### src/rtl/pipe_skid_stage.sv
// pipe_skid_stage: elastic pipeline stage register, LANES words of W bits per entry.
// Two-entry skid buffer (main + skid) keeps full throughput under back-pressure
// while in_ready is decoded from registered state only. Flush and reset empty
// the stage and zero the datapath, so a bubble shows as NOP / PC 0.
// Optional feature macro: PIPE_STAT_EN adds stall_cnt / bubble_cnt counters.
module pipe_skid_stage #(
  parameter int W     = 32,
  parameter int LANES = 4
) (
  input  logic               clk,
  input  logic               reset,
  input  logic               flush,
  input  logic               in_valid,
  output logic               in_ready,
  input  logic [LANES*W-1:0] in_data,
  output logic               out_valid,
  input  logic               out_ready,
  output logic [LANES*W-1:0] out_data
`ifdef PIPE_STAT_EN
  ,
  output logic [31:0]        stall_cnt,
  output logic [31:0]        bubble_cnt
`endif
);

  typedef enum logic [1:0] {EMPTY = 2'd0, ONE = 2'd1, TWO = 2'd2} state_e;

  state_e             state_q, state_d;
  logic [LANES*W-1:0] main_q, main_d;
  logic [LANES*W-1:0] skid_q, skid_d;
  logic               push, pop;

  // Handshake decoded purely from registered state: no in_* -> out_* path.
  assign in_ready  = (state_q != TWO);
  assign out_valid = (state_q != EMPTY);
  assign out_data  = main_q;
  assign push      = in_valid & in_ready;
  assign pop       = out_valid & out_ready;

  // Next-state and datapath selection; main is zeroed whenever the stage empties.
  always_comb begin
    state_d = state_q;
    main_d  = main_q;
    skid_d  = skid_q;
    case (state_q)
      EMPTY: begin
        if (push) begin
          main_d  = in_data;
          state_d = ONE;
        end
      end
      ONE: begin
        if (push && pop) begin
          main_d = in_data;
        end else if (push) begin
          skid_d  = in_data;
          state_d = TWO;
        end else if (pop) begin
          main_d  = '0;
          state_d = EMPTY;
        end
      end
      TWO: begin
        // in_ready is low here, so only a pop can move the stage.
        if (pop) begin
          main_d  = skid_q;
          skid_d  = '0;
          state_d = ONE;
        end
      end
      default: begin
        main_d  = '0;
        skid_d  = '0;
        state_d = EMPTY;
      end
    endcase
    // Flush overrides the handshake: a concurrent push is dropped, a concurrent
    // pop still sees the current out_data.
    if (flush) begin
      main_d  = '0;
      skid_d  = '0;
      state_d = EMPTY;
    end
  end

  // State and payload registers, synchronous active-high reset.
  always_ff @(posedge clk) begin
    if (reset) begin
      state_q <= EMPTY;
      main_q  <= '0;
      skid_q  <= '0;
    end else begin
      state_q <= state_d;
      main_q  <= main_d;
      skid_q  <= skid_d;
    end
  end

`ifdef PIPE_STAT_EN
  logic [31:0] stall_q, stall_d;
  logic [31:0] bubble_q, bubble_d;

  // Stall: upstream offers but we refuse. Bubble: downstream ready, nothing to give.
  always_comb begin
    stall_d  = stall_q;
    bubble_d = bubble_q;
    if (in_valid && !in_ready)   stall_d  = stall_q + 32'd1;
    if (out_ready && !out_valid) bubble_d = bubble_q + 32'd1;
  end

  // Counters clear on reset only; flush leaves them running.
  always_ff @(posedge clk) begin
    if (reset) begin
      stall_q  <= '0;
      bubble_q <= '0;
    end else begin
      stall_q  <= stall_d;
      bubble_q <= bubble_d;
    end
  end

  assign stall_cnt  = stall_q;
  assign bubble_cnt = bubble_q;
`endif

endmodule

### config.mk
export PLATFORM = asap7
export DESIGN_NAME = pipe_skid_stage
export DESIGN_NICKNAME = d
export VERILOG_FILES = /design/src/rtl/pipe_skid_stage.sv
export SDC_FILE = /design/constraint.sdc
export NUM_CORES = 1
export LEC_CHECK = 0
export BUFFER_PORTS_ARGS = -buffer_cell BUFx2_ASAP7_75t_R
export CAP_MARGIN = 20
export CORE_ASPECT_RATIO = 1.5
export CORE_MARGIN = 2
export CORE_UTILIZATION = 55
export CORNER = BC
export CTS_CLUSTER_DIAMETER = 40
export DETAILED_ROUTE_END_ITERATION = 16
export GPL_TIMING_DRIVEN = 1
export PLACE_DENSITY = 0.83
export SKIP_LAST_GASP = 1
export SYNTH_ARGS = -nofsm -noshare
export SYNTH_HDL_FRONTEND = slang
export SYNTH_SLANG_ARGS = --single-unit
### constraint.sdc
# times in ps, capacitances in fF
create_clock -name clk -period 440 [get_ports clk]
set_input_delay 88 -clock clk [delete_from_list [all_inputs] [get_ports clk]]
set_output_delay 88 -clock clk [all_outputs]
set_load 0.5 [all_outputs]
### asap7_excerpts/config.mk
# Some lines of asap7/config.mk
# A value set with ?= is a default, which the design's own settings replace.
export DONT_USE_CELLS          = *x1p*_ASAP7* *xp*_ASAP7*
export DONT_USE_CELLS          += SDF* ICG*
export PLACE_DENSITY ?= 0.60
export MIN_ROUTING_LAYER       ?= M2
export MIN_CLK_ROUTING_LAYER   ?= M4
export MAX_ROUTING_LAYER       ?= M7
### asap7_excerpts/tech.lef
# Some lines of asap7/lef/asap7_tech_1x_201209.lef
LAYER M2
  TYPE ROUTING ;
  DIRECTION HORIZONTAL ;
  WIDTH 0.018 ;
  PITCH 0.045 0.036 ;
END M2
LAYER M3
  TYPE ROUTING ;
  DIRECTION VERTICAL ;
  PITCH 0.036 ;
  WIDTH 0.018 ;
END M3
LAYER M4
  TYPE ROUTING ;
  DIRECTION HORIZONTAL ;
  PITCH 0.048 ;
  WIDTH 0.024 ;
END M4
LAYER M5
  TYPE ROUTING ;
  DIRECTION VERTICAL ;
  PITCH 0.048 ;
  WIDTH 0.024 ;
END M5
LAYER M6
  TYPE ROUTING ;
  DIRECTION HORIZONTAL ;
  PITCH 0.064 ;
  WIDTH 0.032 ;
END M6
LAYER M7
  TYPE ROUTING ;
  DIRECTION VERTICAL ;
  PITCH 0.064 ;
  WIDTH 0.032 ;
  TYPE ROUTING ;
  DIRECTION VERTICAL ;
END M7
# Some lines of asap7/lef/asap7sc7p5t_28_R_1x_220121a.lef
SITE asap7sc7p5t
  CLASS CORE ;
  SIZE 0.054 BY 0.270 ;
END asap7sc7p5t
### asap7_excerpts/setRC.tcl
# Some lines of asap7/setRC.tcl
# Resistance in kohm and capacitance in fF, per um of wire. Final timing uses extracted values instead.
set_layer_rc -layer M2 -resistance 4.62311E-02 -capacitance 1.84542E-01
set_layer_rc -layer M3 -resistance 3.63251E-02 -capacitance 1.53955E-01
set_layer_rc -layer M4 -resistance 2.03083E-02 -capacitance 1.89434E-01
set_layer_rc -layer M5 -resistance 1.93005E-02 -capacitance 1.71593E-01
set_layer_rc -layer M6 -resistance 1.18619E-02 -capacitance 1.76146E-01
set_layer_rc -layer M7 -resistance 1.25311E-02 -capacitance 1.47030E-01
set_wire_rc -signal -resistance 3.23151E-02 -capacitance 1.73323E-01
set_wire_rc -clock -resistance 5.13971E-02 -capacitance 1.44549E-01
### asap7_excerpts/cells.lib
/* Parts of the Liberty data used for synthesis and timing (excerpt, values as in the source). It
   holds, for a selection of cell families, the type with the most total area after synthesis of the
   first run. It also covers part of the worst setup path after layout of the first run. Some of
   that path's arcs have their delay table, in full. The other tables are samples, cut to their
   first index points. All files have the units and conditions of the first. Everything else is left
   out. */
/* asap7/lib/NLDM/asap7sc7p5t_INVBUF_RVT_FF_nldm_220122.lib.gz */
library (asap7sc7p5t_INVBUF_RVT_FF_nldm_211120) {
  delay_model : table_lookup;
  capacitive_load_unit (1,ff);
  leakage_power_unit : "1pW";
  time_unit : "1ps";
  voltage_unit : "1V";
  input_threshold_pct_fall : 50;
  input_threshold_pct_rise : 50;
  nom_temperature : 0;
  nom_voltage : 0.77;
  output_threshold_pct_fall : 50;
  output_threshold_pct_rise : 50;
  slew_lower_threshold_pct_fall : 10;
  slew_lower_threshold_pct_rise : 10;
  slew_upper_threshold_pct_fall : 90;
  slew_upper_threshold_pct_rise : 90;
  operating_conditions (PVT_0P77V_0C) {
    process : 1;
    temperature : 0;
    voltage : 0.77;
  }
  lu_table_template (delay_template_7x7_x1) {
    variable_1 : input_net_transition;
    variable_2 : total_output_net_capacitance;
  }
  cell (BUFx2_ASAP7_75t_R) {
    area : 0.0729;
    pin (Y) {
      direction : output;
      function : "A";
      timing () {
        related_pin : "A";
        timing_sense : positive_unate;
        timing_type : combinational;
        cell_rise (delay_template_7x7_x1) {
          index_1 ("5, 10, 20, 40, 80, 160, 320");
          index_2 ("1.44, 2.88, 5.76, 11.52, 23.04, 46.08, 92.16");
          values ( \
            "12.833, 15.1458, 19.2469, 27.0069, 42.2618, 72.6543, 133.354", \
            "14.375, 16.6819, 20.7855, 28.5441, 43.7948, 74.1835, 134.892", \
            "17.1077, 19.4002, 23.4934, 31.2509, 46.5124, 76.8973, 137.61", \
            "20.8177, 23.184, 27.2907, 35.1222, 50.3904, 80.7705, 141.482", \
            "25.6039, 28.1015, 32.3042, 40.0777, 55.4388, 85.8452, 146.558", \
            "31.6728, 34.398, 38.8072, 46.5747, 61.8341, 92.0182, 152.527", \
            "38.4882, 41.6179, 46.4592, 54.3858, 69.8277, 100.137, 160.306" \
          );
        }
      }
    }
    pin (A) {
      direction : input;
      capacitance : 0.577042;
      rise_capacitance : 0.577042;
      fall_capacitance : 0.576706;
    }
  }
}
/* asap7/lib/NLDM/asap7sc7p5t_OA_RVT_FF_nldm_211120.lib.gz */
library (asap7sc7p5t_OA_RVT_FF_nldm_211120) {
  power_lut_template (power_template_7x7_x1) {
    variable_1 : input_transition_time;
    variable_2 : total_output_net_capacitance;
  }
  cell (OA211x2_ASAP7_75t_R) {
    area : 0.11664;
    leakage_power () {
      value : 109.87;
    }
    pin (Y) {
      direction : output;
      function : "(A1 * B * C) + (A2 * B * C)";
      internal_power () {
        related_pin : "C";
        when : "(!A1 * A2 * B)";
        rise_power (power_template_7x7_x1) {
          index_1 ("5, 10, 20");
          index_2 ("1.44, 2.88");
          values ( \
            "0.241871, 0.248194", \
            "0.239628, 0.245737", \
            "0.236844, 0.242005" \
          );
        }
      }
    }
    pin (A1) {
      direction : input;
      capacitance : 0.541166;
      rise_capacitance : 0.536639;
      fall_capacitance : 0.541166;
    }
    pin (A2) {
      direction : input;
      capacitance : 0.570419;
      rise_capacitance : 0.570067;
      fall_capacitance : 0.570419;
    }
    pin (B) {
      direction : input;
      capacitance : 0.437017;
      rise_capacitance : 0.437017;
      fall_capacitance : 0.430291;
    }
    pin (C) {
      direction : input;
      capacitance : 0.447261;
      rise_capacitance : 0.447261;
      fall_capacitance : 0.439142;
    }
  }
}
/* asap7/lib/NLDM/asap7sc7p5t_SIMPLE_RVT_FF_nldm_211120.lib.gz */
library (asap7sc7p5t_SIMPLE_RVT_FF_nldm_250407) {
  lu_table_template (delay_template_7x7) {
    variable_1 : input_net_transition;
    variable_2 : total_output_net_capacitance;
  }
  cell (AND5x1_ASAP7_75t_R) {
    area : 0.11664;
    cell_leakage_power : 56.8964;
    leakage_power () {
      value : 56.8964;
    }
    pin (Y) {
      direction : output;
      function : "(A * B * C * D * E)";
    }
    pin (A) {
      direction : input;
      capacitance : 0.565781;
      rise_capacitance : 0.563914;
      fall_capacitance : 0.565781;
    }
    pin (B) {
      direction : input;
      capacitance : 0.521039;
      rise_capacitance : 0.521039;
      fall_capacitance : 0.510908;
    }
    pin (C) {
      direction : input;
      capacitance : 0.519626;
      rise_capacitance : 0.519626;
      fall_capacitance : 0.508592;
    }
    pin (D) {
      direction : input;
      capacitance : 0.519304;
      rise_capacitance : 0.519304;
      fall_capacitance : 0.507665;
    }
    pin (E) {
      direction : input;
      capacitance : 0.560405;
      rise_capacitance : 0.560405;
      fall_capacitance : 0.547897;
    }
  }
  cell (NAND2x1_ASAP7_75t_R) {
    area : 0.08748;
    pin (Y) {
      direction : output;
      function : "(!A) + (!B)";
      timing () {
        related_pin : "B";
        timing_sense : negative_unate;
        timing_type : combinational;
        cell_rise (delay_template_7x7) {
          index_1 ("5, 10, 20, 40, 80, 160, 320");
          index_2 ("0.72, 1.44, 2.88, 5.76, 11.52, 23.04, 46.08");
          values ( \
            "6.22961, 8.31209, 12.2772, 19.9626, 35.14, 65.3641, 125.764", \
            "7.80387, 9.91639, 13.8902, 21.6295, 36.8554, 67.1283, 127.512", \
            "10.0462, 12.84, 17.2648, 25.0184, 40.2995, 70.6058, 131.058", \
            "13.3297, 16.99, 22.7989, 31.8865, 47.2529, 77.6117, 138.115", \
            "18.2496, 23.0692, 30.6842, 42.7136, 61.0688, 91.7357, 152.261", \
            "25.8527, 32.0535, 42.1948, 58.0262, 82.2779, 119.461, 180.477", \
            "38.1517, 46.3585, 59.5284, 80.5217, 112.785, 161.697, 236.168" \
          );
        }
      }
    }
    pin (A) {
      direction : input;
      capacitance : 1.07898;
      rise_capacitance : 1.07898;
      fall_capacitance : 1.04531;
    }
    pin (B) {
      direction : input;
      capacitance : 1.08055;
      rise_capacitance : 1.07894;
      fall_capacitance : 1.08055;
    }
  }
}
/* asap7/lib/NLDM/asap7sc7p5t_SEQ_RVT_FF_nldm_220123.lib */
library (asap7sc7p5t_SEQ_RVT_FF_nldm_220123) {
  lu_table_template (delay_template_7x7) {
    variable_1 : input_net_transition;
    variable_2 : total_output_net_capacitance;
  }
  power_lut_template (passive_power_template_7x1) {
    variable_1 : input_transition_time;
  }
  cell (DFFHQNx1_ASAP7_75t_R) {
    area : 0.2916;
    leakage_power () {
      value : 150.698;
    }
    pin (QN) {
      direction : output;
      function : "IQN";
    }
    pin (CLK) {
      direction : input;
      capacitance : 0.52201;
      rise_capacitance : 0.517449;
      fall_capacitance : 0.52201;
      internal_power () {
        when : "(!D * !QN)";
        fall_power (passive_power_template_7x1) {
          index_1 ("5, 10");
          values ( \
            "0.729938, 0.724046" \
          );
        }
      }
    }
    pin (D) {
      direction : input;
      capacitance : 0.62135;
      rise_capacitance : 0.62135;
      fall_capacitance : 0.619256;
    }
    ff (IQN,IQNN) {
      clocked_on : "CLK";
      next_state : "!D";
    }
  }
  cell (DFFHQNx2_ASAP7_75t_R) {
    area : 0.30618;
    pin (QN) {
      direction : output;
      function : "IQN";
      timing () {
        related_pin : "CLK";
        timing_sense : non_unate;
        timing_type : rising_edge;
        cell_fall (delay_template_7x7) {
          index_1 ("5, 10, 20, 40, 80, 160, 320");
          index_2 ("1.44, 2.88, 5.76, 11.52, 23.04, 46.08, 92.16");
          values ( \
            "39.9083, 43.9944, 50.5164, 60.307, 76.102, 104.324, 158.391", \
            "41.4538, 45.5373, 52.0612, 61.8517, 77.669, 105.848, 159.919", \
            "44.188, 48.2708, 54.794, 64.5851, 80.403, 108.583, 162.654", \
            "48.1432, 52.2227, 58.7419, 68.5314, 84.3531, 112.534, 166.609", \
            "53.3144, 57.3981, 63.9267, 73.7042, 89.5405, 117.754, 171.809", \
            "59.9845, 64.0592, 70.5744, 80.354, 96.1821, 124.364, 178.501", \
            "68.22, 72.2877, 78.7983, 88.5969, 104.403, 132.608, 186.727" \
          );
        }
      }
    }
    pin (CLK) {
      direction : input;
      capacitance : 0.521959;
      rise_capacitance : 0.517415;
      fall_capacitance : 0.521959;
    }
    pin (D) {
      direction : input;
      capacitance : 0.621553;
      rise_capacitance : 0.621553;
      fall_capacitance : 0.619432;
    }
    ff (IQN,IQNN) {
      clocked_on : "CLK";
      next_state : "!D";
    }
  }
}
Yosys cells after proc, flatten, opt, wreduce, memory -nomap -nowiden. Index checks and enable logic that the tools add are counted.

Eq/ne operators: 10. Muxes and demuxes: 14. Bitwise logic cells: 3. Reduce and logical (&&, ||, !) cells: 7.

Operators with widths (number): $mux 128 (6); $pmux 128 s3 (2); $reduce_and 4->1 (3); $mux 2 (5); $ne 2x2->1 const B (5); $ne 3x3->1 const B (3); $pmux 2 s3 (1); $and 1x1->1 (2); $eq 2x1->1 const B (1); $eq 2x2->1 const B (1); $logic_not 2->1 (1); $reduce_bool 2->1 (1); $reduce_or 2->1 (1); $logic_and 1x1->1 (1); $not 1->1 (1).

Flip-flop bits (word level): 258. Input bits: 133. Output and inout port bits: 130. Word-level logic and storage cells: 37.

Depth between registers and ports, before layout. Gate-level depths: netlist of the first run.

Depth in word-level cells: 6. Gate-level depth with buffers: 7. Gate-level depth less buffers: 4.

Worst setup path after synthesis of the first run. Ideal clock, no wire load.

Path type: input port to flip-flop. Start point: in in_valid. End point: reg main_q[0] (netlist: out_data[0]). Data arrival time: 203.4 ps. Data required time: 424.8 ps. Slack: 221.4 ps. Cell stages on the path: 7. Cell sequence: BUFx4f NAND2x1 OA211x2 AOI21x1 BUFx3 BUFx3 OA211x2.

Word-level cells in the longest chain between the ends: 4. Elaborated cells between the ends (all ways): 8. Those cells by class: eq/ne: 3; mux: 2; bitwise: 1; reduce/logical: 2.

RTL lines: from (decl) (RTL line 13) `input logic in_valid,`; $and 1x1->1 (*) (RTL line 37) `assign push = in_valid & in_ready;`; $logic_and 1x1->1 (RTL line 53) `if (push && pop) begin`; $ne 3x3->1 (no line) or $mux 128 (tied branches); $reduce_and 4->1 (no line) or $pmux 128 s3 (tied branches); to (signal assigned) (RTL line 94) `main_q <= main_d;`; to (decl) (RTL line 29) `logic [LANES*W-1:0] main_q, main_d;`.

Mark *: on every way between the ends. The rest lies on a longest branch, timed or not. A chain may end at the register's enable or synchronous reset.

Worst setup path after layout of the first run.
Start point: reg state_q[0]. End point: out in_ready.

Word-level cells in the longest chain between the ends: 1.

RTL lines: from (decl) (RTL line 28) `state_e state_q, state_d;`; from (signal assigned) (RTL line 93) `state_q <= state_d;`; $ne 2x2->1 (RTL line 34) `assign in_ready = (state_q != TWO);`; to (decl) (RTL line 14) `output logic in_ready,`.

No other way between the ends.

Use of the excerpt's cells after synthesis of the first run.
Cells by type: DFFHQNx1 (number 258, area 75.233 um^2); OA211x2 (number 257, area 29.976 um^2); AND5x1 (number 128, area 14.930 um^2); BUFx2 (number 160, area 11.664 um^2); NAND2x1 (number 133, area 11.635 um^2); other types (15) (number 980, area 79.257 um^2); all cells (number 1916, area 222.695 um^2).

Slew, load and delay along the final worst setup path of the first run. Loads are pin plus wire capacitance. Wire resistance can move a delay away from a plain table lookup.

Path type: flip-flop to output port. Launch clock arrival: 63.9 ps.

Arc by arc: DFFHQNx2 (timing arc CLK -> QN, edge in and out rise -> fall, input wire delay 0.0 ps, slew at the input 14.3 ps, load 24.11 fF, arc delay 76.9 ps, arrival at the output 140.8 ps); BUFx3 (timing arc A -> Y, edge in and out fall -> fall, input wire delay 0.8 ps, slew at the input 78.9 ps, load 68.19 fF, arc delay 64.4 ps, arrival at the output 206.1 ps); NAND2x1 (timing arc B -> Y, edge in and out fall -> rise, input wire delay 22.4 ps, slew at the input 148.6 ps, load 1.87 fF, arc delay 33.7 ps, arrival at the output 262.1 ps); BUFx2 (timing arc A -> Y, edge in and out rise -> rise, input wire delay 0.1 ps, slew at the input 38.5 ps, load 1.40 fF, arc delay 20.4 ps, arrival at the output 282.6 ps).

Data arrival time: 282.9 ps. Data required time: 352.0 ps. Slack: 69.1 ps.

==> results of run 1 <==
## synth_stat cells (13+ instances only)
cell type             count  share of area
BUFx2_ASAP7_75t_R       160          0.052
AND5x1_ASAP7_75t_R      128          0.067
INVx1_ASAP7_75t_R       258          0.051
AND2x2_ASAP7_75t_R      131          0.051
OR3x1_ASAP7_75t_R       130          0.051
BUFx6f_ASAP7_75t_R       13         0.0085
NAND2x1_ASAP7_75t_R     133          0.052
BUFx3_ASAP7_75t_R        51          0.020
DFFHQNx1_ASAP7_75t_R    258           0.34
OA211x2_ASAP7_75t_R     257           0.13
AO21x1_ASAP7_75t_R      129          0.051
OA21x2_ASAP7_75t_R      257           0.12
## stage by stage
step	cell area [µm²]	util
3_5_place_dp	232	0.584
2_1_floorplan	223	-
3_3_place_gp	232	0.584
4_1_cts	238	0.599
5_1_grt	239	0.600
6_report	239	0.600
## area by class of cell
cell class | count | area [µm²] | share of cell area
Clock inverter | 2 | 0.642 | 0.00269
Sequential cell | 258 | 75.3 | 0.315
Multi-Input combinational cell | 1170 | 118 | 0.493
Inverter | 260 | 11.4 | 0.0479
Timing Repair Buffer | 293 | 23.0 | 0.0963
Clock buffer | 21 | 5.42 | 0.0227
Tap cell | 180 | 5.25 | 0.0220
## cells in the final DEF (no fill, tap or decap), types with 2 or more instances in the layout
master / n
CKINVDCx5p33_ASAP7_75t_R: 2
AND5x1_ASAP7_75t_R: 128
BUFx4_ASAP7_75t_R: 2
NAND2x2_ASAP7_75t_R: 2
BUFx24_ASAP7_75t_R: 2
OA21x2_ASAP7_75t_R: 257
BUFx8_ASAP7_75t_R: 3
NAND2x1_ASAP7_75t_R: 131
AO21x1_ASAP7_75t_R: 129
INVx1_ASAP7_75t_R: 257
BUFx6f_ASAP7_75t_R: 9
BUFx3_ASAP7_75t_R: 20
DFFHQNx1_ASAP7_75t_R: 256
OA211x2_ASAP7_75t_R: 257
OR3x1_ASAP7_75t_R: 130
INVx2_ASAP7_75t_R: 2
BUFx4f_ASAP7_75t_R: 2
BUFx2_ASAP7_75t_R: 262
BUFx16f_ASAP7_75t_R: 13
AND2x2_ASAP7_75t_R: 131
## registers in the layout (all words and copies together), names as in the netlist
name,count
out_data,128
skid_q,128
state_q,2
## kinds of logic (layout without fill, tap and decap cells)
family,Yosys count,after routing,synth area share
buffers and inverters,488,576,0.135
flip-flops,258,258,0.338
AND/OR/NAND/NOR,524,524,0.223
AO/OA/AOI/OAI,646,646,0.305
## where the power goes
part | switching [W] | internal, W
Clock | 0.000324 | 0.000346
Sequential | 0.0000108 | 0.000918
Combinational | 0.000186 | 0.000168
Total | 0.000521 | 0.00143
## worst paths after layout
path / to / cells past startpoint
worst max-delay path: in_ready / 3
worst min-delay path: out_data[49]$_SDFFE_PP0P_ / 2
worst max register to register: out_data[22]$_SDFFE_PP0P_ / 4
worst min register to register: out_data[49]$_SDFFE_PP0P_ / 2
## metal layers
metal  wire (µm)  GRT usage  vias to the layer above
M1             -          -                     6846
M2          1940      0.254                     9596
M3          2600      0.209                     1409
M4           746     0.0348                      155
M5           172     0.0220                        0
M6             0          0                        0
M7             0          0                        -
## worst max-delay path, delay by kind of cell (launching register included)
family / cells / cell delay [ps]
buffers and inverters: 2 / 85
DFF: 1 / 77
and+or+nand+nor: 1 / 34
==> impl_table.tex, run 1 <==
\begin{tabular}{lr}
\hline
Metric & Value \\
\hline
\multicolumn{2}{l}{\textbf{Place}} \\
\quad Worst setup slack after placement & 127 ps \\
\quad HPWL Detailed & 3350 µm \\
\quad Placed Cells & 2,160 \\
\quad Count of buffers from port buffering & 262 \\
\quad Final estimated routing congestion in global placement & 0.554 \\
\multicolumn{2}{l}{\textbf{Critical path}} \\
\quad WP data arrival & 283 ps \\
\quad Capturing element type of the critical path & output port \\
\quad Startpoint types & register \\
\quad Maximum fanout along the worst path & 79 \\
\quad Critical path cell sequence & BUFx3 -> NAND2x1 -> BUFx2 \\
\quad Highest-delay cell along the critical path & DFFHQNx2\_ASAP7\_75t\_R \\
\quad Required time worst endpoint & 352 ps \\
\quad Max incr delay on CP & 77 ps \\
\quad Launch instance of the worst register-to-register path & state\_q[1]\$\_SDFFE\_PP0P\_ \\
\quad Register-to-Register Setup Slack & 122 ps \\
\quad Timing startpoint of the critical path & state\_q[0]\$\_SDFFE\_PP0P\_ \\
\quad Worst setup path category & reg2out \\
\multicolumn{2}{l}{\textbf{Logic synthesis}} \\
\quad Syn Inst Count & 1,916 \\
\quad Synth Warn \# & 1 \\
\quad Flop and latch count out of synthesis & 258 \\
\quad Prevailing post-synth register cell & DFFHQNx1\_ASAP7\_75t\_R \\
\quad Synthesized netlist net count & 2,049 \\
\quad Syn Area/Cell & 0.116 µm² \\
\quad Async SR Flop Fraction & 0 \\
\quad Register area share after synthesis & 0.338 \\
\quad Post-Syn Area & 223 µm² \\
\quad Count of unique library cells instantiated by Yosys & 20 \\
\multicolumn{2}{l}{\textbf{Die}} \\
\quad Initial cell density of the core & 0.560 \\
\quad I/O pin cnt & 263 \\
\quad Die outline width & 20.4 µm \\
\quad Full die area & 585 µm² \\
\quad Core Region & 398 µm² \\
\quad Core Rows & 90 \\
\quad Vertical extent of the die & 28.6 µm \\
\multicolumn{2}{l}{\textbf{Timing}} \\
\quad Number of slew-limit violations in the final report & 0 \\
\quad Max\_slew headroom & 0.0803 \\
\quad Highest achievable clock rate & 2700 MHz \\
\quad Period minus WS final & 371 ps \\
\quad Hold Worst Slack & 51.6 ps \\
\quad Setup tns final & 0 ps \\
\quad Period Utilization, post-route & 0.843 \\
\quad Pin slew with the least headroom to its limit & 294 ps \\
\quad Clock skew after layout & 5.51 ps \\
\quad Unrepaired setup endpoints after global routing & false \\
\quad Number of hold violations in the final report & 0 \\
\quad Post-route worst setup slack & 69.1 ps \\
\quad Number of setup violations in the final report & 0 \\
\multicolumn{2}{l}{\textbf{Flow run}} \\
\quad Max-capacitance violation count & 0 \\
\multicolumn{2}{l}{\textbf{Route}} \\
\quad Post-detailed-routing wire length & 5470 µm \\
\quad ANT nets after route & 0 \\
\quad Drt first-iter violations & 674 \\
\quad Total vias in the final route & 18,000 \\
\quad Mean number of vias per cell & 8.24 \\
\quad First-pass iteration count of the detailed router & 4 \\
\quad Remaining design rule violation count & 0 \\
\quad WL per Instance & 2.50 µm \\
\multicolumn{2}{l}{\textbf{GRT}} \\
\quad Combined global-route utilization of all metal layers & 0.107 \\
\quad Global-route wire length before repair & 8480 µm \\
\quad Maximum number of pins on one net before global-route repair & 131 \\
\quad Via count of the first global-routing pass & 15,900 \\
\quad Global route total overflow & 0 \\
\multicolumn{2}{l}{\textbf{Layout}} \\
\quad Count of non-filler cells in the finished layout & 2,184 \\
\quad Antenna Diode Count & 0 \\
\quad \# nets final & 2,130 \\
\quad Proportion of layout cells with a drive suffix above 1 & 0.484 \\
\quad Number of inserted filler cells in the final layout & 2,120 \\
\quad Synthesis-to-layout area growth & 7.14\% \\
\multicolumn{2}{l}{\textbf{Clocking}} \\
\quad Clk sink count & 258 \\
\quad Buffers inserted during post-CTS setup optimization & 0 \\
\quad CTS tree & built \\
\quad Clock root cell & BUFx8\_ASAP7\_75t\_R \\
\quad Total CTS buffers & 14 \\
\quad CTS H-tree depth & 1 \\
\quad Number of hold buffers added after cts & 0 \\
\quad Number of resized instances in the post-cts repair step & 0 \\
\quad Clock latency at the later pin of the worst-skew pair & 64 ps \\
\quad Post-CTS clock slew at the launch and capture registers of the worst setup and hold paths & 16 ps \\
\quad CTS max path bufs & 3 \\
\multicolumn{2}{l}{\textbf{Power and ir drop}} \\
\quad Worst VDD drop & 6.25 mV \\
\quad Leakage power summed over all cells & 167 nW \\
\quad Final Power & 0.00195 W \\
\quad Pwr/cell area & 8180 mW/mm² \\
\multicolumn{2}{l}{\textbf{Min path}} \\
\quad Hold path startpoint & out\_data[49]\$\_SDFFE\_PP0P\_ \\
\quad Worst hold-check path type & reg2reg \\
\multicolumn{2}{l}{\textbf{Run status}} \\
\quad Outcome & completed \\
\hline
\end{tabular}
Power figures use the tool's default switching activity.
==> run 2: changes to the inputs <==
--- a/config.mk
+++ b/config.mk
@@ -5,16 +5,17 @@
 export SDC_FILE = /design/constraint.sdc
 export NUM_CORES = 1
 export LEC_CHECK = 0
+export ABC_AREA = 1
 export BUFFER_PORTS_ARGS = -buffer_cell BUFx2_ASAP7_75t_R
 export CAP_MARGIN = 20
 export CORE_ASPECT_RATIO = 1.5
 export CORE_MARGIN = 2
-export CORE_UTILIZATION = 55
+export CORE_UTILIZATION = 54
 export CORNER = BC
 export CTS_CLUSTER_DIAMETER = 40
 export DETAILED_ROUTE_END_ITERATION = 16
 export GPL_TIMING_DRIVEN = 1
-export PLACE_DENSITY = 0.83
+export PLACE_DENSITY = 0.84
 export SKIP_LAST_GASP = 1
 export SYNTH_ARGS = -nofsm -noshare
 export SYNTH_HDL_FRONTEND = slang
==> constraint.sdc (replaced) <==
# times in ps, capacitances in fF
create_clock -name clk -period 310 [get_ports clk]
set_input_delay 62 -clock clk [delete_from_list [all_inputs] [get_ports clk]]
set_output_delay 62 -clock clk [all_outputs]
set_load 0.5 [all_outputs]
==> run 2 against run 1 <==
Net effect:
- the run now ends with slew limit, setup timing unresolved
- synthesized area rose by 20%
- via count shrank 3.9%
- worst setup slack lost 71 ps
- synthesized cell count rose by 4.6%
- utilization down 0.13 points
- sequential share of layout area shrank 5.7 points
- cell count grew 9.2%
- non-clock buffer count is 48 higher
- largest cell class unchanged
- sequential power grew 43%
- critical endpoint is now out_data[113]$_SDFFE_PP0P_
- clock power increased by 48%
==> impl_table.tex, run 2 <==
\begin{tabular}{lr}
\hline
Metric & Value \\
\hline
\multicolumn{2}{l}{\textbf{Power and ir drop}} \\
\quad Net Sw Power & 0.000908 W (was 0.000521 W) \\
\quad Fraction of power spent switching nets & 0.304 (was 0.267) \\
\quad Pwr/cell area & 10,200 mW/mm² (was 8180 mW/mm²) \\
\quad Part of the total power dissipated in the clock network & 0.331 (was 0.343) \\
\quad Sequential share of power & 0.447 (was 0.476) \\
\quad Leakage power summed over all cells & 173 nW (was 167 nW) \\
\quad Internal power & 0.00208 W (was 0.00143 W) \\
\quad Final Power & 0.00299 W (was 0.00195 W) \\
\quad Combinational fraction of design power & 0.222 (was 0.181) \\
\quad Worst VDD drop & 4.60 mV (was 6.25 mV) \\
\multicolumn{2}{l}{\textbf{Die}} \\
\quad Core Region & 487 µm² (was 398 µm²) \\
\quad Vertical extent of the die & 31.2 µm (was 28.6 µm) \\
\quad Initial cell density of the core & 0.546 (was 0.560) \\
\quad Die outline width & 22.1 µm (was 20.4 µm) \\
\quad I/O pin cnt & 263 (unchanged) \\
\quad Full die area & 690 µm² (was 585 µm²) \\
\quad Core Rows & 100 (was 90) \\
\multicolumn{2}{l}{\textbf{Critical path}} \\
\quad Startpoint types & register (unchanged) \\
\quad WP data arrival & 372 ps (was 283 ps) \\
\quad Launch instance of the worst register-to-register path & state\_q[0]\$\_SDFFE\_PP0P\_ (was state\_q[1]\$\_SDFFE\_PP0P\_) \\
\quad Endpoint of the worst-slack reg-to-reg timing path & out\_data[113]\$\_SDFFE\_PP0P\_ (was out\_data[22]\$\_SDFFE\_PP0P\_) \\
\quad Worst setup path category & reg2reg (was reg2out) \\
\quad Capturing element type of the critical path & register (was output port) \\
\quad Path depth of the worst reg2reg path & 7 (was 4) \\
\quad Required time worst endpoint & 370 ps (was 352 ps) \\
\quad Maximum fanout along the worst path & 71 (was 79) \\
\quad Register-to-Register Setup Slack & -2 ps (was 122 ps) \\
\multicolumn{2}{l}{\textbf{Clocking}} \\
\quad Number of resized instances in the post-cts repair step & 0 (unchanged) \\
\quad Total CTS buffers & 15 (was 14) \\
\quad Clk sink count & 258 (unchanged) \\
\quad Clock root cell & BUFx8\_ASAP7\_75t\_R (unchanged) \\
\quad CTS tree & built (unchanged) \\
\quad Number of hold buffers added after cts & 0 (unchanged) \\
\quad Buffers inserted during post-CTS setup optimization & 0 (unchanged) \\
\quad Post-CTS clock slew at the launch and capture registers of the worst setup and hold paths & 20 ps (was 16 ps) \\
\quad CTS max path bufs & 3 (unchanged) \\
\quad Clock latency at the later pin of the worst-skew pair & 67 ps (was 64 ps) \\
\quad CTS H-tree depth & 1 (unchanged) \\
\multicolumn{2}{l}{\textbf{Logic synthesis}} \\
\quad Syn Area/Cell & 0.133 µm² (was 0.116 µm²) \\
\quad Count of unique library cells instantiated by Yosys & 22 (was 20) \\
\quad Most area-consuming cells after synthesis & DFFHQNx1\_ASAP7\_75t\_R (28\%), NAND3x1\_ASAP7\_75t\_R (23\%), OAI21x1\_ASAP7\_75t\_R (11\%) (was DFFHQNx1\_ASAP7\_75t\_R (34\%), OA211x2\_ASAP7\_75t\_R (13\%), OA21x2\_ASAP7\_75t\_R (12\%)) \\
\quad Most repeated cell in the gate-level netlist after synthesis & NAND3x1\_ASAP7\_75t\_R \\
\quad Top-area cell type share of the netlist area & 0.283 (was 0.338) \\
\quad Post-Syn Area & 266 µm² (was 223 µm²) \\
\quad Syn Inst Count & 2,005 (was 1,916) \\
\quad Synthesized netlist net count & 2,138 (was 2,049) \\
\quad Most numerous cell types in the synthesized netlist & NAND3x1\_ASAP7\_75t\_R (386), INVx1\_ASAP7\_75t\_R (261), NOR2x1\_ASAP7\_75t\_R (261) (was DFFHQNx1\_ASAP7\_75t\_R (258), INVx1\_ASAP7\_75t\_R (258), OA211x2\_ASAP7\_75t\_R (257), OA21x2\_ASAP7\_75t\_R (257), BUFx2\_ASAP7\_75t\_R (160)) \\
\quad Flop and latch count out of synthesis & 258 (unchanged) \\
\quad Synth Warn \# & 1 (unchanged) \\
\quad Prevailing post-synth register cell & DFFHQNx1\_ASAP7\_75t\_R (unchanged) \\
\quad Register area share after synthesis & 0.283 (was 0.338) \\
\quad Area leader, netlist & DFFHQNx1\_ASAP7\_75t\_R (unchanged) \\
\quad Async SR Flop Fraction & 0 (unchanged) \\
\multicolumn{2}{l}{\textbf{Timing}} \\
\quad Max\_slew headroom & -0.0230 (was 0.0803) \\
\quad Period minus WS final & 312 ps \\
\quad Pin slew with the least headroom to its limit & 327 ps (was 294 ps) \\
\quad Number of setup violations in the final report & 11 (was 0) \\
\quad Number of slew-limit violations in the final report & 11 (was 0) \\
\quad Number of hold violations in the final report & 0 (unchanged) \\
\quad Highest achievable clock rate & 3210 MHz \\
\quad Hold Worst Slack & 19.0 ps (was 51.6 ps) \\
\quad Post-route worst setup slack & -1.86 ps (was 69.1 ps) \\
\quad Period Utilization, post-route & 1.01 \\
\quad Clock skew after layout & 6.97 ps (was 5.51 ps) \\
\quad Unrepaired setup endpoints after global routing & false (unchanged) \\
\multicolumn{2}{l}{\textbf{GRT}} \\
\quad Maximum number of pins on one net before global-route repair & 94 (was 131) \\
\quad Global-route wire length before repair & 8530 µm (was 8480 µm) \\
\quad Via count of the first global-routing pass & 16,700 (was 15,900) \\
\quad Global route total overflow & 0 (unchanged) \\
\quad Combined global-route utilization of all metal layers & 0.0936 (was 0.107) \\
\multicolumn{2}{l}{\textbf{Route}} \\
\quad Remaining design rule violation count & 0 (unchanged) \\
\quad Drt first-iter violations & 265 (was 674) \\
\quad ANT nets after route & 0 (unchanged) \\
\quad Total vias in the final route & 17,300 (was 18,000) \\
\quad Mean number of vias per cell & 7.26 (was 8.24) \\
\quad WL per Instance & 2.31 µm (was 2.50 µm) \\
\quad Post-detailed-routing wire length & 5500 µm (was 5470 µm) \\
\quad First-pass iteration count of the detailed router & 6 (was 4) \\
\multicolumn{2}{l}{\textbf{Layout}} \\
\quad Synthesis-to-layout area growth & 9.57\% (was 7.14\%) \\
\quad Most common cell after layout, fill and taps aside & NAND3x1\_ASAP7\_75t\_R (was BUFx2\_ASAP7\_75t\_R) \\
\quad Number of inserted filler cells in the final layout & 2,356 (was 2,120) \\
\quad Commonest non-fill, non-tap cells in the layout & NAND3x1\_ASAP7\_75t\_R (385), BUFx2\_ASAP7\_75t\_R (264), INVx1\_ASAP7\_75t\_R (261) (was BUFx2\_ASAP7\_75t\_R (262), OA21x2\_ASAP7\_75t\_R (257), INVx1\_ASAP7\_75t\_R (257), OA211x2\_ASAP7\_75t\_R (257), DFFHQNx1\_ASAP7\_75t\_R (256)) \\
\quad \# nets final & 2,310 (was 2,130) \\
\quad Antenna Diode Count & 0 (unchanged) \\
\quad Proportion of layout cells with a drive suffix above 1 & 0.171 (was 0.484) \\
\multicolumn{2}{l}{\textbf{Min path}} \\
\quad WHS Endpoint & skid\_q[41]\$\_SDFFE\_PP0P\_ (was out\_data[49]\$\_SDFFE\_PP0P\_) \\
\quad Hold path cells & 3 (was 2) \\
\quad Worst hold-check path type & in2reg (was reg2reg) \\
\quad Hold path startpoint & in\_data[41] (was out\_data[49]\$\_SDFFE\_PP0P\_) \\
\multicolumn{2}{l}{\textbf{Flow run}} \\
\quad Max-capacitance violation count & 0 (unchanged) \\
\multicolumn{2}{l}{\textbf{Place}} \\
\quad Count of buffers from port buffering & 262 (unchanged) \\
\quad Final estimated routing congestion in global placement & 0.555 (was 0.554) \\
\quad HPWL Detailed & 3950 µm (was 3350 µm) \\
\multicolumn{2}{l}{\textbf{Run status}} \\
\quad Violations in the final reports & slew limit, setup timing \\
\quad Outcome & finished, violations left (was completed) \\
\hline
\end{tabular}
==> run 2: per-stage QoR <==
step / instance area, µm² / worst slack (ps) / utilization / TNS, ps / std cells
floorplan: 266 / 110 / - / 0 / 2005
global placement: 284 / 37.5 / 0.584 / 0 / 2356
detailed placement: 284 / 25.2 / 0.584 / 0 / 2356
CTS: 290 / 9.77 / 0.596 / 0 / 2380
global route: 292 / 6.53 / 0.599 / 0 / 2384
finish: 292 / -1.86 / 0.599 / -9.83 / 2384
==> run 2: power by group through the flow <==
stage	Sequential [W]	Clock, W	Combinational, W
after global routing	0.00133	0.00103	0.000692
after global placement	0.00138	0	0.000649
after detailed placement	0.00138	0	0.000657
after CTS	0.00134	0.00100	0.000658
final	0.00133	0.000990	0.000664
after floorplan	0.00137	0	0.000515
==> run 2: worst max path at each step <==
stage / from / to / slack [ps] / cells past startpoint
after floorplan: state_q[1]$_SDFFE_PP0P_ / in_ready / 110 / 5
after global placement: state_q[0]$_SDFFE_PP0P_ / out_data[114]$_SDFFE_PP0P_ / 37 / 6
after detailed placement: state_q[0]$_SDFFE_PP0P_ / out_data[107]$_SDFFE_PP0P_ / 25 / 6
after CTS: state_q[0]$_SDFFE_PP0P_ / in_ready / 10 / 5
after global routing: state_q[1]$_SDFFE_PP0P_ / out_data[20]$_SDFFE_PP0P_ / 7 / 5
final: state_q[0]$_SDFFE_PP0P_ / out_data[113]$_SDFFE_PP0P_ / -2 / 7
==> run 2: layout make-up <==
class,count,area (µm²),share of cell area
clock buffer,23,5.77,0.0198
timing repair buffer,341,29.8,0.102
inverter,263,11.6,0.0399
sequential,258,75.3,0.258
tap,200,5.83,0.0200
multi-input combinational,1298,163,0.558
clock inverter,1,0.408,0.00140
==> run 2: worst max-delay path: stages (launching register included) <==
cell                  delay [ps]
DFFHQNx3_ASAP7_75t_R          68
BUFx24_ASAP7_75t_R            30
BUFx16f_ASAP7_75t_R           24
BUFx10_ASAP7_75t_R            56
NAND3x1_ASAP7_75t_R           18
NAND2x1_ASAP7_75t_R           11
NOR3x1_ASAP7_75t_R            12
NOR2x1_ASAP7_75t_R             9
==> run 2: logic make-up after synthesis <==
group           synth area share
xor+xnor                 0.00131
simple gates               0.439
buf+inv                    0.106
fa+ha+maj               0.000493
compound gates             0.170
flops                      0.283
==> run 2: per-layer routing <==
layer / routed length [µm] / global-route usage
M4: 570 / 0.0288
M3: 2850 / 0.204
M6: 4 / 0
M5: 204 / 0.0227
M2: 1870 / 0.197
M7: 0 / 0
==> run 3: changes to the inputs <==
--- a/config.mk
+++ b/config.mk
@@ -10,12 +10,13 @@
 export CAP_MARGIN = 20
 export CORE_ASPECT_RATIO = 1.5
 export CORE_MARGIN = 2
-export CORE_UTILIZATION = 54
+export CORE_UTILIZATION = 55
 export CORNER = BC
+export CTS_BUF_LIST = BUFx8_ASAP7_75t_R
 export CTS_CLUSTER_DIAMETER = 40
 export DETAILED_ROUTE_END_ITERATION = 16
 export GPL_TIMING_DRIVEN = 1
-export PLACE_DENSITY = 0.84
+export PLACE_DENSITY = 0.85
 export SKIP_LAST_GASP = 1
 export SYNTH_ARGS = -nofsm -noshare
 export SYNTH_HDL_FRONTEND = slang
==> run 3 against run 2 <==
Net effect:
- the flow finishes with violations (slew limit)
- sequential share of layout area about the same
- cell count is 1.3% higher
- non-clock buffer count up 12
- largest power group unchanged
==> impl_table.tex, run 3 (same netlist as run 2, synthesis figures left out) <==
\begin{tabular}{lr}
\hline
Metric & Value \\
\hline
\multicolumn{2}{l}{\textbf{Timing}} \\
\quad Number of hold violations in the final report & 0 (unchanged) \\
\quad Pin slew with the least headroom to its limit & 330 ps (was 327 ps) \\
\quad Number of setup violations in the final report & 0 (was 11) \\
\quad Unrepaired setup endpoints after global routing & false (unchanged) \\
\quad Highest achievable clock rate & 3260 MHz (was 3210 MHz) \\
\quad Period Utilization, post-route & 0.989 (was 1.01) \\
\quad Setup tns final & 0 ps (was -9.83 ps) \\
\quad Period minus WS final & 306 ps (was 312 ps) \\
\quad Max\_slew headroom & -0.0323 (was -0.0230) \\
\quad Post-route worst setup slack & 3.51 ps (was -1.86 ps) \\
\quad Number of slew-limit violations in the final report & 17 (was 11) \\
\quad Clock skew after layout & 4.13 ps (was 6.97 ps) \\
\multicolumn{2}{l}{\textbf{Critical path}} \\
\quad Worst setup path category & reg2reg (unchanged) \\
\quad Max incr delay on CP & 70 ps (was 68 ps) \\
\quad Maximum fanout along the worst path & 74 (was 71) \\
\quad Launch instance of the worst register-to-register path & state\_q[0]\$\_SDFFE\_PP0P\_ (unchanged) \\
\quad Register-to-Register Setup Slack & 4 ps (was -2 ps) \\
\quad Highest-delay cell along the critical path & DFFHQNx3\_ASAP7\_75t\_R (unchanged) \\
\quad Required time worst endpoint & 373 ps (was 370 ps) \\
\quad Startpoint types & register (unchanged) \\
\quad Path depth of the worst reg2reg path & 5 (was 7) \\
\quad Endpoint of the worst-slack reg-to-reg timing path & out\_data[97]\$\_SDFFE\_PP0P\_ (was out\_data[113]\$\_SDFFE\_PP0P\_) \\
\quad Capturing element type of the critical path & register (unchanged) \\
\quad Critical path cell sequence & BUFx6f -> NAND3x1 -> NAND2x1 -> NOR3x1 -> NOR2x1 (was BUFx24 -> BUFx16f -> BUFx10 -> NAND3x1 -> NAND2x1 -> NOR3x1 -> NOR2x1) \\
\quad WP data arrival & 369 ps (was 372 ps) \\
\multicolumn{2}{l}{\textbf{Route}} \\
\quad Mean number of vias per cell & 7.16 (was 7.26) \\
\quad Remaining design rule violation count & 0 (unchanged) \\
\quad Total vias in the final route & 17,300 (about the same) \\
\quad ANT nets after route & 0 (unchanged) \\
\quad Post-detailed-routing wire length & 5460 µm (was 5500 µm) \\
\quad First-pass iteration count of the detailed router & 4 (was 6) \\
\quad Drt first-iter violations & 314 (was 265) \\
\quad WL per Instance & 2.26 µm (was 2.31 µm) \\
\multicolumn{2}{l}{\textbf{Power and ir drop}} \\
\quad Pwr/cell area & 10,200 mW/mm² (about the same) \\
\quad Worst VDD drop & 3.71 mV (was 4.60 mV) \\
\quad Leakage power summed over all cells & 172 nW (was 173 nW) \\
\multicolumn{2}{l}{\textbf{Die}} \\
\quad I/O pin cnt & 263 (unchanged) \\
\quad Core Rows & 99 (was 100) \\
\quad Die outline width & 22.0 µm (was 22.1 µm) \\
\quad Full die area & 679 µm² (was 690 µm²) \\
\quad Initial cell density of the core & 0.557 (was 0.546) \\
\quad Vertical extent of the die & 30.9 µm (was 31.2 µm) \\
\quad Core Region & 478 µm² (was 487 µm²) \\
\multicolumn{2}{l}{\textbf{GRT}} \\
\quad Global route total overflow & 0 (unchanged) \\
\quad Global-route wire length before repair & 8630 µm (was 8530 µm) \\
\quad Combined global-route utilization of all metal layers & 0.0955 (was 0.0936) \\
\quad Via count of the first global-routing pass & 16,900 (was 16,700) \\
\quad Maximum number of pins on one net before global-route repair & 75 (was 94) \\
\multicolumn{2}{l}{\textbf{Place}} \\
\quad HPWL Detailed & 3990 µm (was 3950 µm) \\
\quad Placed Cells & 2,370 (was 2,356) \\
\quad Worst setup slack after placement & 62.0 ps (was 25.2 ps) \\
\quad Final estimated routing congestion in global placement & 0.551 (was 0.555) \\
\quad Count of buffers from port buffering & 262 (unchanged) \\
\multicolumn{2}{l}{\textbf{Layout}} \\
\quad Count of non-filler cells in the finished layout & 2,415 (was 2,384) \\
\quad Antenna Diode Count & 0 (unchanged) \\
\quad Commonest non-fill, non-tap cells in the layout & NAND3x1\_ASAP7\_75t\_R (385), INVx1\_ASAP7\_75t\_R (266), BUFx2\_ASAP7\_75t\_R (262) (was NAND3x1\_ASAP7\_75t\_R (385), BUFx2\_ASAP7\_75t\_R (264), INVx1\_ASAP7\_75t\_R (261)) \\
\quad \# nets final & 2,336 (was 2,310) \\
\quad Proportion of layout cells with a drive suffix above 1 & 0.181 (was 0.171) \\
\quad Most common cell after layout, fill and taps aside & NAND3x1\_ASAP7\_75t\_R (unchanged) \\
\quad Synthesis-to-layout area growth & 9.75\% (was 9.57\%) \\
\multicolumn{2}{l}{\textbf{Clocking}} \\
\quad CTS tree & built (unchanged) \\
\quad Clk sink count & 258 (unchanged) \\
\quad Clock latency at the later pin of the worst-skew pair & 67 ps (about the same) \\
\quad Clock root cell & BUFx8\_ASAP7\_75t\_R (unchanged) \\
\quad Number of resized instances in the post-cts repair step & 0 (unchanged) \\
\quad CTS max path bufs & 3 (unchanged) \\
\quad Total CTS buffers & 29 (was 15) \\
\quad Buffers inserted during post-CTS setup optimization & 0 (unchanged) \\
\quad Post-CTS clock slew at the launch and capture registers of the worst setup and hold paths & 12 ps (was 20 ps) \\
\quad CTS H-tree depth & 1 (unchanged) \\
\quad Number of hold buffers added after cts & 0 (unchanged) \\
\multicolumn{2}{l}{\textbf{Min path}} \\
\quad WHS Endpoint & skid\_q[91]\$\_SDFFE\_PP0P\_ (was skid\_q[41]\$\_SDFFE\_PP0P\_) \\
\quad Hold path cells & 3 (unchanged) \\
\quad Hold path startpoint & in\_data[91] (was in\_data[41]) \\
\quad Worst hold-check path type & in2reg (unchanged) \\
\multicolumn{2}{l}{\textbf{Flow run}} \\
\quad Max-capacitance violation count & 0 (unchanged) \\
\multicolumn{2}{l}{\textbf{Run status}} \\
\quad Outcome & finished, violations left (unchanged) \\
\quad Violations in the final reports & slew limit (was slew limit, setup timing) \\
\hline
\end{tabular}
[run 3: cell types whose count changed in the layout (fill, tap and decap cells not counted), sizes merged]
cell,before,now
BUF,364,389
CKINVDC,1,0
INV,263,272
[run 3: layer usage]
metal,vias to the layer above,GRT usage,part of all wire,wire length [µm]
M7,-,0,0,0
M6,0,0,0,0
M5,2,0.0284,0.043,237
M4,154,0.0314,0.11,592
M3,853,0.198,0.49,2700
M2,9402,0.206,0.35,1940
M1,6876,-,-,-
[run 3: per-stage QoR]
| step | power, W | hold slack, ps | cell area, µm² | util |
|---|---|---|---|---|
| 2_1_floorplan | 0.00189 | 45.7 | 266 | - |
| 3_3_place_gp | 0.00203 | 47.6 | 285 | 0.597 |
| 3_5_place_dp | 0.00203 | 47.5 | 285 | 0.597 |
| 4_1_cts | 0.00300 | 16.3 | 292 | 0.611 |
| 5_1_grt | 0.00307 | 15.1 | 292 | 0.611 |
| 6_report | 0.00298 | 20.2 | 292 | 0.611 |
[run 3: where the power goes]
part           internal (W)  total, W  switching [W]
clock network      0.000530  0.000987       0.000457
logic              0.000235  0.000657       0.000422
registers           0.00132   0.00134      0.0000157
total               0.00209   0.00298       0.000895
[run 3: how the worst max path moves through the flow]
stage / startpoint / to / slack (ps) / depth (start not counted)
after floorplan: state_q[1]$_SDFFE_PP0P_ / in_ready / 110 / 5
after CTS: state_q[0]$_SDFFE_PP0P_ / in_ready / 7 / 5
final: state_q[0]$_SDFFE_PP0P_ / out_data[97]$_SDFFE_PP0P_ / 4 / 5
after global routing: state_q[0]$_SDFFE_PP0P_ / in_ready / 0.3 / 5
after global placement: state_q[0]$_SDFFE_PP0P_ / out_data[112]$_SDFFE_PP0P_ / 63 / 5
after detailed placement: state_q[1]$_SDFFE_PP0P_ / out_data[99]$_SDFFE_PP0P_ / 62 / 6
[run 3: critical path: cells and delay by family, from the launching register on]
| kind | cells | cell delay, ps |
|---|---|---|
| simple gates | 4 | 102 |
| flops | 1 | 70 |
| buf+inv | 1 | 31 |
[run 3: final cells by class]
cell class,count,area (µm²)
Fill cell,2288,186
Multi-Input combinational cell,1298,163
Sequential cell,258,75.3
Timing Repair Buffer,353,29.8
Inverter,263,11.6
Clock buffer,36,6.30
Tap cell,198,5.77
Clock inverter,9,0.467
